==> config.mk <==
export PLATFORM = asap7
export DESIGN_NAME = pipeline_ifp_stage
export DESIGN_NICKNAME = d
export VERILOG_FILES = /design/src/rtl/pipeline_ifp_stage.sv
export SDC_FILE = /design/constraint.sdc
export NUM_CORES = 1
export LEC_CHECK = 0
export BUFFER_PORTS_ARGS = -buffer_cell BUFx4_ASAP7_75t_R
export CORE_UTILIZATION = 45
export CORNER = TC
export DETAILED_ROUTE_END_ITERATION = 12
export PLACE_DENSITY = 0.8
export SYNTH_ARGS = -nofsm -noshare
export SYNTH_HDL_FRONTEND = slang
export SYNTH_SLANG_ARGS = --single-unit
==> constraint.sdc <==
# times in ps, capacitances in fF
create_clock -name clk -period 820 [get_ports clk]
set_input_delay 164 -clock clk [delete_from_list [all_inputs] [get_ports clk]]
set_output_delay 164 -clock clk [all_outputs]
set_load 5 [all_outputs]
==> src/rtl/pipeline_ifp_stage.sv <==
// Fetch-prepare stage: owns the fetch PC, picks the ROM/DRAM channel,
// issues DRAM read pulses, applies redirects and holds under stall.
//
// Ports:
//   clk, reset                 clock, synchronous active-high reset
//   stall                      hold request from hazard logic / IFR
//   redirect_valid/_pc         branch/jump/trap redirect
//   dram_data_ready            DRAM fetch data valid
//   pc_IFP                     current fetch PC
//   if_channel_sel             1=DRAM, 0=ROM (from pc_IFP)
//   rom_addr, dram_addr        fetch address, equal to pc_IFP
//   dram_read_req              one-cycle DRAM read pulse
//   fetch_valid                0 marks pc_IFP as a bubble
//   redirect_misaligned        pulse: applied redirect had low bits set
module pipeline_ifp_stage #(
  parameter logic [63:0] RESET_PC   = 64'h0,
  parameter logic [63:0] DRAM_BASE  = 64'h0000_0000_8000_0000,
  parameter int          INST_BYTES = 4
) (
  input  logic        clk,
  input  logic        reset,
  input  logic        stall,
  input  logic        redirect_valid,
  input  logic [63:0] redirect_pc,
  input  logic        dram_data_ready,
  output logic [63:0] pc_IFP,
  output logic        if_channel_sel,
  output logic [63:0] rom_addr,
  output logic [63:0] dram_addr,
  output logic        dram_read_req,
  output logic        fetch_valid,
  output logic        redirect_misaligned
);

  typedef enum logic [1:0] {
    S_RUN,
    S_REQ,
    S_WAIT
  } state_t;

  localparam logic [63:0] STEP = 64'(INST_BYTES);

  state_t      state_q, state_d;
  logic [63:0] pc_q, pc_d;
  logic        fv_q, fv_d;
  logic        mis_q, mis_d;
  logic        pend_v_q, pend_v_d;
  logic [63:0] pend_pc_q, pend_pc_d;
  logic        pend_mis_q, pend_mis_d;
  logic        defer_q, defer_d;

  logic [63:0] rd_pc;
  logic        rd_mis;
  logic [63:0] ret_pc;
  logic        ret_fv;
  logic        ret_mis;

  assign rd_pc  = {redirect_pc[63:2], 2'b00};
  assign rd_mis = |redirect_pc[1:0];

  // Where the PC goes once a DRAM fetch completes: a redirect that
  // arrived meanwhile squashes the returned instruction.
  always_comb begin
    ret_pc  = pc_q + STEP;
    ret_fv  = 1'b1;
    ret_mis = 1'b0;
    if (pend_v_q) begin
      ret_pc  = pend_pc_q;
      ret_fv  = 1'b0;
      ret_mis = pend_mis_q;
    end
  end

  always_comb begin
    state_d    = state_q;
    pc_d       = pc_q;
    fv_d       = fv_q;
    mis_d      = 1'b0;
    pend_v_d   = pend_v_q;
    pend_pc_d  = pend_pc_q;
    pend_mis_d = pend_mis_q;
    defer_d    = defer_q;
    unique case (state_q)
      S_RUN: begin
        if (redirect_valid) begin
          pc_d     = rd_pc;
          mis_d    = rd_mis;
          fv_d     = 1'b1;
          defer_d  = 1'b0;
          pend_v_d = 1'b0;
        end else if (stall) begin
          pc_d = pc_q;
        end else if (defer_q) begin
          pc_d     = ret_pc;
          fv_d     = ret_fv;
          mis_d    = ret_mis;
          defer_d  = 1'b0;
          pend_v_d = 1'b0;
        end else if (if_channel_sel) begin
          state_d = S_REQ;
          fv_d    = 1'b1;
        end else begin
          pc_d = pc_q + STEP;
          fv_d = 1'b1;
        end
      end
      S_REQ: begin
        state_d = S_WAIT;
        if (redirect_valid) begin
          pend_v_d   = 1'b1;
          pend_pc_d  = rd_pc;
          pend_mis_d = rd_mis;
        end
      end
      S_WAIT: begin
        if (dram_data_ready && redirect_valid) begin
          state_d  = S_RUN;
          pc_d     = rd_pc;
          mis_d    = rd_mis;
          fv_d     = 1'b0;
          pend_v_d = 1'b0;
        end else begin
          if (redirect_valid) begin
            pend_v_d   = 1'b1;
            pend_pc_d  = rd_pc;
            pend_mis_d = rd_mis;
          end
          if (dram_data_ready) begin
            state_d = S_RUN;
            if (stall) begin
              defer_d = 1'b1;
            end else begin
              pc_d     = ret_pc;
              fv_d     = ret_fv;
              mis_d    = ret_mis;
              pend_v_d = 1'b0;
            end
          end
        end
      end
      default: state_d = S_RUN;
    endcase
  end

  always_ff @(posedge clk) begin
    if (reset) begin
      state_q    <= S_RUN;
      pc_q       <= RESET_PC;
      fv_q       <= 1'b0;
      mis_q      <= 1'b0;
      pend_v_q   <= 1'b0;
      pend_pc_q  <= 64'h0;
      pend_mis_q <= 1'b0;
      defer_q    <= 1'b0;
    end else begin
      state_q    <= state_d;
      pc_q       <= pc_d;
      fv_q       <= fv_d;
      mis_q      <= mis_d;
      pend_v_q   <= pend_v_d;
      pend_pc_q  <= pend_pc_d;
      pend_mis_q <= pend_mis_d;
      defer_q    <= defer_d;
    end
  end

  assign pc_IFP              = pc_q;
  assign if_channel_sel      = (pc_q >= DRAM_BASE);
  assign rom_addr            = pc_q;
  assign dram_addr           = pc_q;
  assign dram_read_req       = (state_q == S_REQ);
  assign fetch_valid         = fv_q;
  assign redirect_misaligned = mis_q;

endmodule
* Word-level counts from Yosys, hierarchy flattened
Cells that the tools add are included. Widths: inputs -> output; s select.
Cells by class: shift operators 0, divide/modulo/power cells 0, $mul 0, bitwise gates (word level) 0, multiplexer cells 52, reductions and logical operators 12, magnitude comparators 1, equal/unequal tests 14, $add $sub $neg 1
Operator list (number):
- $mux 64 | 10
- $pmux 64 s2 | 2
- $add 64x3->64 const B | 1
- $ge 64x32->1 const B | 1
- $mux 1 | 28
- $reduce_and 5->1 | 3
- $ne 2x2->1 const B | 7
- $mux 2 | 6
- $ne 3x3->1 const B | 4
- $pmux 1 s2 | 4
- $pmux 2 s3 | 1
- $ne 4x4->1 const B | 1
- $reduce_and 4->1 | 1
- $reduce_bool 2->1 | 2
- $pmux 1 s3 | 1
- $reduce_and 3->1 | 1
- $reduce_bool 3->1 | 1
- $eq 2x1->1 const B | 1
- $eq 2x2->1 const B | 1
- $logic_not 2->1 | 1
- $reduce_and 2->1 | 1
- $reduce_or 2->1 | 1
- $logic_and 1x1->1 | 1
Word-level totals: memories kept 0, input bits 69, logic and storage cells 88, output and inout port bits 196, latch bits 0, memory bits (writable) 0, bits in registers 135, memory bits (read-only) 0

* Logic depth before layout (Yosys ltp)
Gate-level depths: netlist (run 1).
depth after elaboration 6, depth in mapped cells 11, depth with buffers taken out 8

* Worst setup path before layout (run 1)
Ideal clock, no wire load.
path kind in2reg, start input port redirect_valid, end register pc_q[24], in the netlist dram_addr[24], stages on the path 8, buffers on the path 4, data arrival time 421.4 ps, setup slack 380.3 ps, data required time 801.7 ps, library setup time 18.3 ps, cells stage by stage BUFx2 -> OR4x1 -> AO21x1 -> NAND2x1 -> BUFx2 -> BUFx2 -> BUFx2 -> OA21x2
Between the ends: longest elaborated chain between the ends 3, elaborated cells on any way between the ends 9, classes of those cells 4 x eq/ne; 3 x mux; 2 x reduce/logical
RTL lines:
- from (decl) | RTL line 23 | input logic redirect_valid,
- $logic_and 1x1->1 | RTL line 116 | if (dram_data_ready && redirect_valid) begin
- $ne 3x3->1 (no source line) / $mux 64 (equally long branches)
- $reduce_and 5->1 (no source line) / $pmux 64 s2 (equally long branches)
- to (signal assigned) | RTL line 157 | pc_q <= pc_d;
- to (decl) | RTL line 44 | logic [63:0] pc_q, pc_d;
Parallel ways exist; a longest one is shown, timed or not. A chain may end at the register's enable or synchronous reset.

* Worst setup path in the final report (run 1)
start input port redirect_valid, end register pc_q[50], in the netlist dram_addr[50]
The elaborated chain is that of the path after synthesis.

==> impl_metrics.json, run 1 <==
{
  "fillers": 1578,
  "drv_slew": 0,
  "startpoint_type": "primary input",
  "syn_avg_cell_area_um2": 0.116,
  "fin_nets": 1347,
  "syn_nets": 1276,
  "rr_worst_depth": 9,
  "fin_skew_ps": 6.14,
  "power_frac_seq_pct": 34.0,
  "synth_seq_cells": 133,
  "crit_path_max_fanout": 51,
  "period_share_pct": 68.7,
  "p_int_w": 0.000460,
  "postCtsSetupBuffers": 0,
  "synth_comb_area_leader": "compound AO/OA/AOI/OAI gates",
  "clock_latency_ps": 86,
  "antenna_left": 0,
  "io_buffers": 264,
  "rsz0062_at_grt": "false",
  "synth-compound-area-share_pct": 35.1,
  "grt_overflow": 0,
  "wl_m4_um": 541,
  "power_frac_clock_pct": 33.0,
  "initial_core_util_pct": 45.4,
  "final_cell_mix": "265 x BUFx4, 132 x DFFHQNx1, 115 x OA211x2",
  "ys_seq_area_share_pct": 27.6,
  "wirelength_m2_um": 1360,
  "h-tree-depth": 4,
  "dpl_cell_area_um2": 156,
  "power.switching_w": 0.000226,
  "cp_cell_sequence": "BUFx4 > NAND2x1 > AND3x1 > OR2x2 > AND2x2 > AO21x1 > AND3x1 > OR3x1 > OA211x2",
  "cp-end-kind": "flop",
  "synthSimpleGateAreaFrac_pct": 19.1,
  "switching_share_pct": 32.9,
  "area_growth_pct": 15.3,
  "drt_iter0_drc": 420,
  "syn_area_um2": 140,
  "globalRouteTotalUtil_pct": 11.9,
  "grt_pass1_vias": 10700,
  "diodes": 0,
  "stdcell_area_um2": 162,
  "ys_warn_count": 1,
  "final_cells": 1421,
  "cts_hold_buf": 0,
  "critPathArrivalTime_ps": 629,
  "max_stage_delay_ps": 82,
  "hpwl_um": 2770,
  "worstPathRequired_ps": 886,
  "dieArea_um2": 386,
  "cts.clk_slew.worst_paths_ps": 15,
  "postSynth.asyncResetShare_pct": 0,
  "core_um2": 309,
  "grt_max_degree": 73,
  "status": "completed",
  "placedCellCount": 1389,
  "synthAdderAreaFrac_pct": 0,
  "drv_cap": 0,
  "crit_path_top_delay_cell": "OR2x2",
  "hp-class": "flop to flop",
  "numCtsBuffers": 17,
  "finalPower_w": 0.000686,
  "cts_tree": "done",
  "drive_gt1_share_pct": 43.9,
  "final_common_cell": "BUFx4",
  "grt_pass1_wl_um": 5850,
  "detail_route.wl_per_cell_um": 2.76,
  "fin_crit_ps": 564,
  "setup_viol": 0,
  "ir_worst_vdd_mv": 1.53,
  "whs_path_depth": 1,
  "syn_inst": 1207,
  "tightestPinTransition_ps": 286,
  "slew_headroom_pct": 10.6,
  "path_class": "primary input to flop",
  "fp.dieH_um": 19.7,
  "clock_sinks": 133,
  "cts-resized-gates": 0,
  "p_leak_nw": 154,
  "cts_buffer_depth": 2,
  "ys.flop_type": "DFFHQNx1",
  "preCtsSetupSlack_ps": 187,
  "share_comb_of_total_power_pct": 32.9,
  "vias_per_cell": 8.64,
  "rows": 65,
  "gp_congestion": 0.616,
  "cts_root_buf": "BUFx4",
  "max_freq_mhz": 1770,
  "die_x_um": 19.7,
  "dr.pass1.iters": 5,
  "timing.critical_path.mode_cell": "AND3x1",
  "wl_um": 3920,
  "synth-xor-area-share_pct": 3.22,
  "m3RoutedLength_um": 1850,
  "powerDensity_nw_per_um2": 4240,
  "drc_errors": 0,
  "num_vias": 12300,
  "hold_viol": 0,
  "ios": 265,
  "worst_slack_ps": 256,
  "synth.distinct_cells": 36,
  "final.setup.tns_ps": 0
}
==> per-stage QoR <==
stage | hold WS (ps) | util (%)
after floorplan | 52.3 | -
after global placement | 58.8 | 50.4
after detailed placement | 58.1 | 50.4
after CTS | 58.4 | 52.3
after global routing | 58.9 | 52.3
final | 56.3 | 52.3
==> logic make-up after synthesis <==
| logic type | count (synthesis) |
|---|---|
| compound gates | 427 |
| xor+xnor | 28 |
| buf+inv | 329 |
| flops | 133 |
| simple gates | 290 |
==> routing by layer <==
layer	track usage (%)	part of all wire [%]	up-vias
M3	23.5	47	1253
M1	-	-	4392
M6	0.0986	0.13	2
M2	27.5	35	6430
M5	3.02	4.0	4
M4	3.39	14	200
M7	0.146	0.13	-
==> power by group through the flow <==
| stage | clock, W | sequential (W) | combinational (W) |
|---|---|---|---|
| floorplan | 0 | 0.000233 | 0.000177 |
| global placement | 0 | 0.000239 | 0.000224 |
| detailed placement | 0 | 0.000239 | 0.000225 |
| CTS | 0.000226 | 0.000233 | 0.000226 |
| global route | 0.000231 | 0.000234 | 0.000233 |
| finish | 0.000227 | 0.000234 | 0.000226 |
==> worst max-delay path, delay by kind of cell <==
family	cells	cell delay, ps
compound gates	2	70
buf+inv	1	50
simple gates	6	324
==> sequential cells by signal (all words and copies together) (netlist names) <==
name,count
dram_addr,64
pend_pc_q,62
state_q,2
defer_q,1
fetch_valid,1
pend_mis_q,1
pend_v_q,1
redirect_misaligned,1
==> worst paths after layout <==
kind	startpoint	end	slack, ps
setup / recovery	redirect_valid	dram_addr[50]	256
hold / removal	dram_addr[0]	dram_addr[0]	56
setup reg to reg	dram_addr[31]	dram_addr[42]	330
hold reg to reg	dram_addr[0]	dram_addr[0]	56
==> cell usage after synthesis, drive strengths merged, types with 27 or more instances <==
cell type / n / area share (%)
OR3: 44 / 2.8
NAND2: 66 / 4.1
INV: 109 / 3.4
OA21: 56 / 4.1
DFFHQN: 133 / 28
OR4: 42 / 3.1
OA211: 115 / 9.6
AO221: 43 / 4.5
XNOR2: 27 / 3.1
AND2: 29 / 1.8
BUF: 220 / 12
NOR2: 49 / 3.1
AO21: 113 / 7.0
==> cell type report <==
class,count,area (µm²),area share [%]
Multi-Input combinational cell,745,80.6,49.8
Inverter,109,4.78,2.96
Timing Repair Buffer,272,27.8,17.2
Tap cell,130,3.79,2.34
Clock buffer,25,5.39,3.34
Clock inverter,7,0.583,0.361
Sequential cell,133,38.8,24.0
No activity file was read; power rests on OpenSTA's default activity.
==> run 2: changes to the inputs <==
--- a/config.mk
+++ b/config.mk
@@ -5,11 +5,12 @@
 export SDC_FILE = /design/constraint.sdc
 export NUM_CORES = 1
 export LEC_CHECK = 0
+export ABC_AREA = 1
 export BUFFER_PORTS_ARGS = -buffer_cell BUFx4_ASAP7_75t_R
 export CORE_UTILIZATION = 45
 export CORNER = TC
 export DETAILED_ROUTE_END_ITERATION = 12
-export PLACE_DENSITY = 0.8
+export PLACE_DENSITY = 0.81
 export SYNTH_ARGS = -nofsm -noshare
 export SYNTH_HDL_FRONTEND = slang
 export SYNTH_SLANG_ARGS = --single-unit
==> constraint.sdc (replaced) <==
# times in ps, capacitances in fF
create_clock -name clk -period 488 [get_ports clk]
set_input_delay 97.6 -clock clk [delete_from_list [all_inputs] [get_ports clk]]
set_output_delay 97.6 -clock clk [all_outputs]
set_load 5 [all_outputs]
==> run 2 against run 1 <==
  * Clock skew up 0.43 ps
  * Via count increased by 24%
  * Core utilization is 0.31 points lower
  * Synthesized cell count up 39%
  * Non-clock buffer count increased by 22
  * Worst setup slack worse by 180 ps
  * Hold slack worse by 14 ps
  * Routed wire length up 33%
  * Sequential cell count is the same
  * Cell area rose by 27%
==> impl_metrics.json, run 2 <==
{
  "synth_most_common_cell": "NAND2x1",
  "synth.distinct_cells": 32,
  "fp.dieH_um": 22.1,
  "drive_gt1_share_pct": 29.7,
  "globalRouteTotalUtil_pct": 12.7,
  "ys_seq_area_share_pct": 21.4,
  "m3RoutedLength_um": 2460,
  "io_buffers": 264,
  "syn_area_um2": 181,
  "yosysTopAreaCell": "DFFHQNx1",
  "clock_latency_ps": 87,
  "wl_um": 5210,
  "p_leak_nw": 184,
  "powerDensity_nw_per_um2": 6810,
  "hold_viol": 0,
  "share_comb_of_total_power_pct": 40.2,
  "period_share_pct": 84.1,
  "grt_pass1_wl_um": 7710,
  "hpwl_um": 3840,
  "rr_worst_depth": 11,
  "crit_family": "simple AND/OR/NAND/NOR gates",
  "die_x_um": 22.1,
  "r2r_slack_ps": 80,
  "dieArea_um2": 486,
  "postSynth.asyncResetShare_pct": 0,
  "whs_path_depth": 2,
  "wirelength_m2_um": 1770,
  "rsz0062_at_grt": "false",
  "rows": 73,
  "cts-resized-gates": 0,
  "power_frac_seq_pct": 30.2,
  "syn_inst": 1679,
  "ys_warn_count": 1,
  "grt_overflow": 0,
  "fin_crit_ps": 410,
  "p_int_w": 0.000855,
  "diodes": 0,
  "cp_cell_sequence": "AND4x1 > AND4x1 > NAND3x1 > BUFx4",
  "gp_congestion": 0.682,
  "slew_headroom_pct": 24.2,
  "final.setup.tns_ps": 0,
  "timing.critical_path.mode_cell": "AND4x1",
  "dr.pass1.iters": 4,
  "synth_common_cells": "255 x NAND2x1, 238 x NOR2x1, 219 x BUFx2",
  "max_freq_mhz": 2440,
  "startpoint_type": "flop",
  "synth_top_area_share_pct": 21.4,
  "syn_avg_cell_area_um2": 0.108,
  "ios": 265,
  "antenna_left": 0,
  "ys.flop_type": "DFFHQNx1",
  "fin_nets": 1830,
  "numCtsBuffers": 17,
  "drv_slew": 0,
  "netlist_top_cells_area": "DFFHQNx1 21%, NAND2x1 12%, NOR2x1 12%",
  "cts_hold_buf": 0,
  "worstPathRequired_ps": 390,
  "initial_core_util_pct": 46.0,
  "stdcell_area_um2": 205,
  "critPathArrivalTime_ps": 313,
  "power_frac_clock_pct": 29.6,
  "h-tree-depth": 4,
  "path_class": "flop to output port",
  "final_common_cell": "BUFx4",
  "dpl_cell_area_um2": 198,
  "power.switching_w": 0.000540,
  "cp_num_cells": 4,
  "num_vias": 15200,
  "grt_pass1_vias": 13700,
  "drc_errors": 0,
  "fillers": 1975,
  "vias_per_cell": 7.91,
  "cts_tree": "done",
  "synth_seq_cells": 133,
  "largest_register_ffs": 64,
  "max_stage_delay_ps": 84,
  "top_layer_used": "M6",
  "cts_root_buf": "BUFx4",
  "grt_max_degree": 88,
  "tightestPinTransition_ps": 243,
  "postCtsSetupBuffers": 0,
  "clock_sinks": 133,
  "switching_share_pct": 38.7,
  "cts_buffer_depth": 2,
  "cts.clk_slew.worst_paths_ps": 17,
  "area_growth_pct": 13.2,
  "ir_worst_vdd_mv": 2.85,
  "fin_skew_ps": 6.58,
  "finalPower_w": 0.00140,
  "crit_path_max_fanout": 6,
  "drv_cap": 0,
  "cp_num_buf_inv": 1,
  "drt_iter0_drc": 315,
  "crit_path_top_delay_cell": "DFFHQNx1",
  "wl_m4_um": 795,
  "cp-end-kind": "output port",
  "syn_nets": 1748,
  "placedCellCount": 1888,
  "core_um2": 394,
  "setup_viol": 0,
  "final_cells": 1920,
  "status": "completed",
  "detail_route.wl_per_cell_um": 2.71,
  "final_cell_mix": "265 x BUFx4, 255 x NAND2x1, 238 x NOR2x1",
  "hp-class": "primary input to flop"
}
[run 2: changes by cell type in the layout (fill, tap and decap cells not counted), moves of 36 or more]
cell / previous run / this run
OAI21x1: 18 / 54
INVx1: 108 / 146
NOR2x1: 49 / 238
XOR2x2: 1 / 39
OA211x2: 115 / 29
OR4x1: 42 / 0
AOI21x1: 10 / 143
NAND2x1: 66 / 255
[run 2: worst register-to-register path, stage delays in order, from the launching register on]
cell and delay (ps):
DFFHQNx1 75, NOR2x2 32, NAND2x1 28, NOR2x1 34
NAND2x1 37, NOR2x1 27, NAND2x1 47, XOR2x2 44
AOI21x1 16, AND2x2 29, NOR2x1 11, AOI21x1 13
[run 2: logic make-up (layout without fill, tap and decap cells)]
group	after synthesis	count (layout)	share of synthesized area [%]
DFF	133	133	21.4
xor gates and xnor gates	39	39	3.46
buffers and inverters	384	479	13.2
AOI/OAI and AO/OA	485	485	30.1
and+or+nand+nor	638	638	31.9
[run 2: path summary, 6_finish.rpt]
kind,start,end
max reg2reg,dram_addr[2],dram_addr[51]
min reg2reg,pend_pc_q[43],pend_pc_q[43]
max,dram_addr[37],if_channel_sel
min,redirect_pc[4],pend_pc_q[4]
[run 2: power groups by stage]
| stage | registers, W | clock network (W) | logic, W |
|---|---|---|---|
| floorplan | 0.000414 | 0 | 0.000452 |
| global placement | 0.000431 | 0 | 0.000552 |
| detailed placement | 0.000431 | 0 | 0.000559 |
| CTS | 0.000421 | 0.000411 | 0.000561 |
| global route | 0.000423 | 0.000421 | 0.000581 |
| finish | 0.000422 | 0.000413 | 0.000561 |
[run 2: routing by layer]
metal  global-route usage, %  vias up
M1                         -     5536
M3                      25.4     1390
M7                         0        -
M2                      28.8     8028
M4                      4.63      230
M6                         0        0
M5                      2.93        2
[run 2: cell type report]
class                           count  area [µm²]  share of cell area (%)
Multi-Input combinational cell   1162         118                    57.8
Sequential cell                   133        38.8                    18.9
Inverter                          153        6.82                    3.33
Timing Repair Buffer              294        30.2                    14.7
Clock inverter                      8       0.802                   0.391
Tap cell                          146        4.26                    2.08
Clock buffer                       24        5.64                    2.75
[run 2: through the flow]
step,setup WS (ps),hold WS (ps),util (%)
after global routing,68.1,37.8,52.0
after floorplan,124,53.4,-
after detailed placement,66.3,55.0,50.4
final,77.7,42.7,52.0
after CTS,76.4,39.9,52.0
after global placement,68.9,54.7,50.4
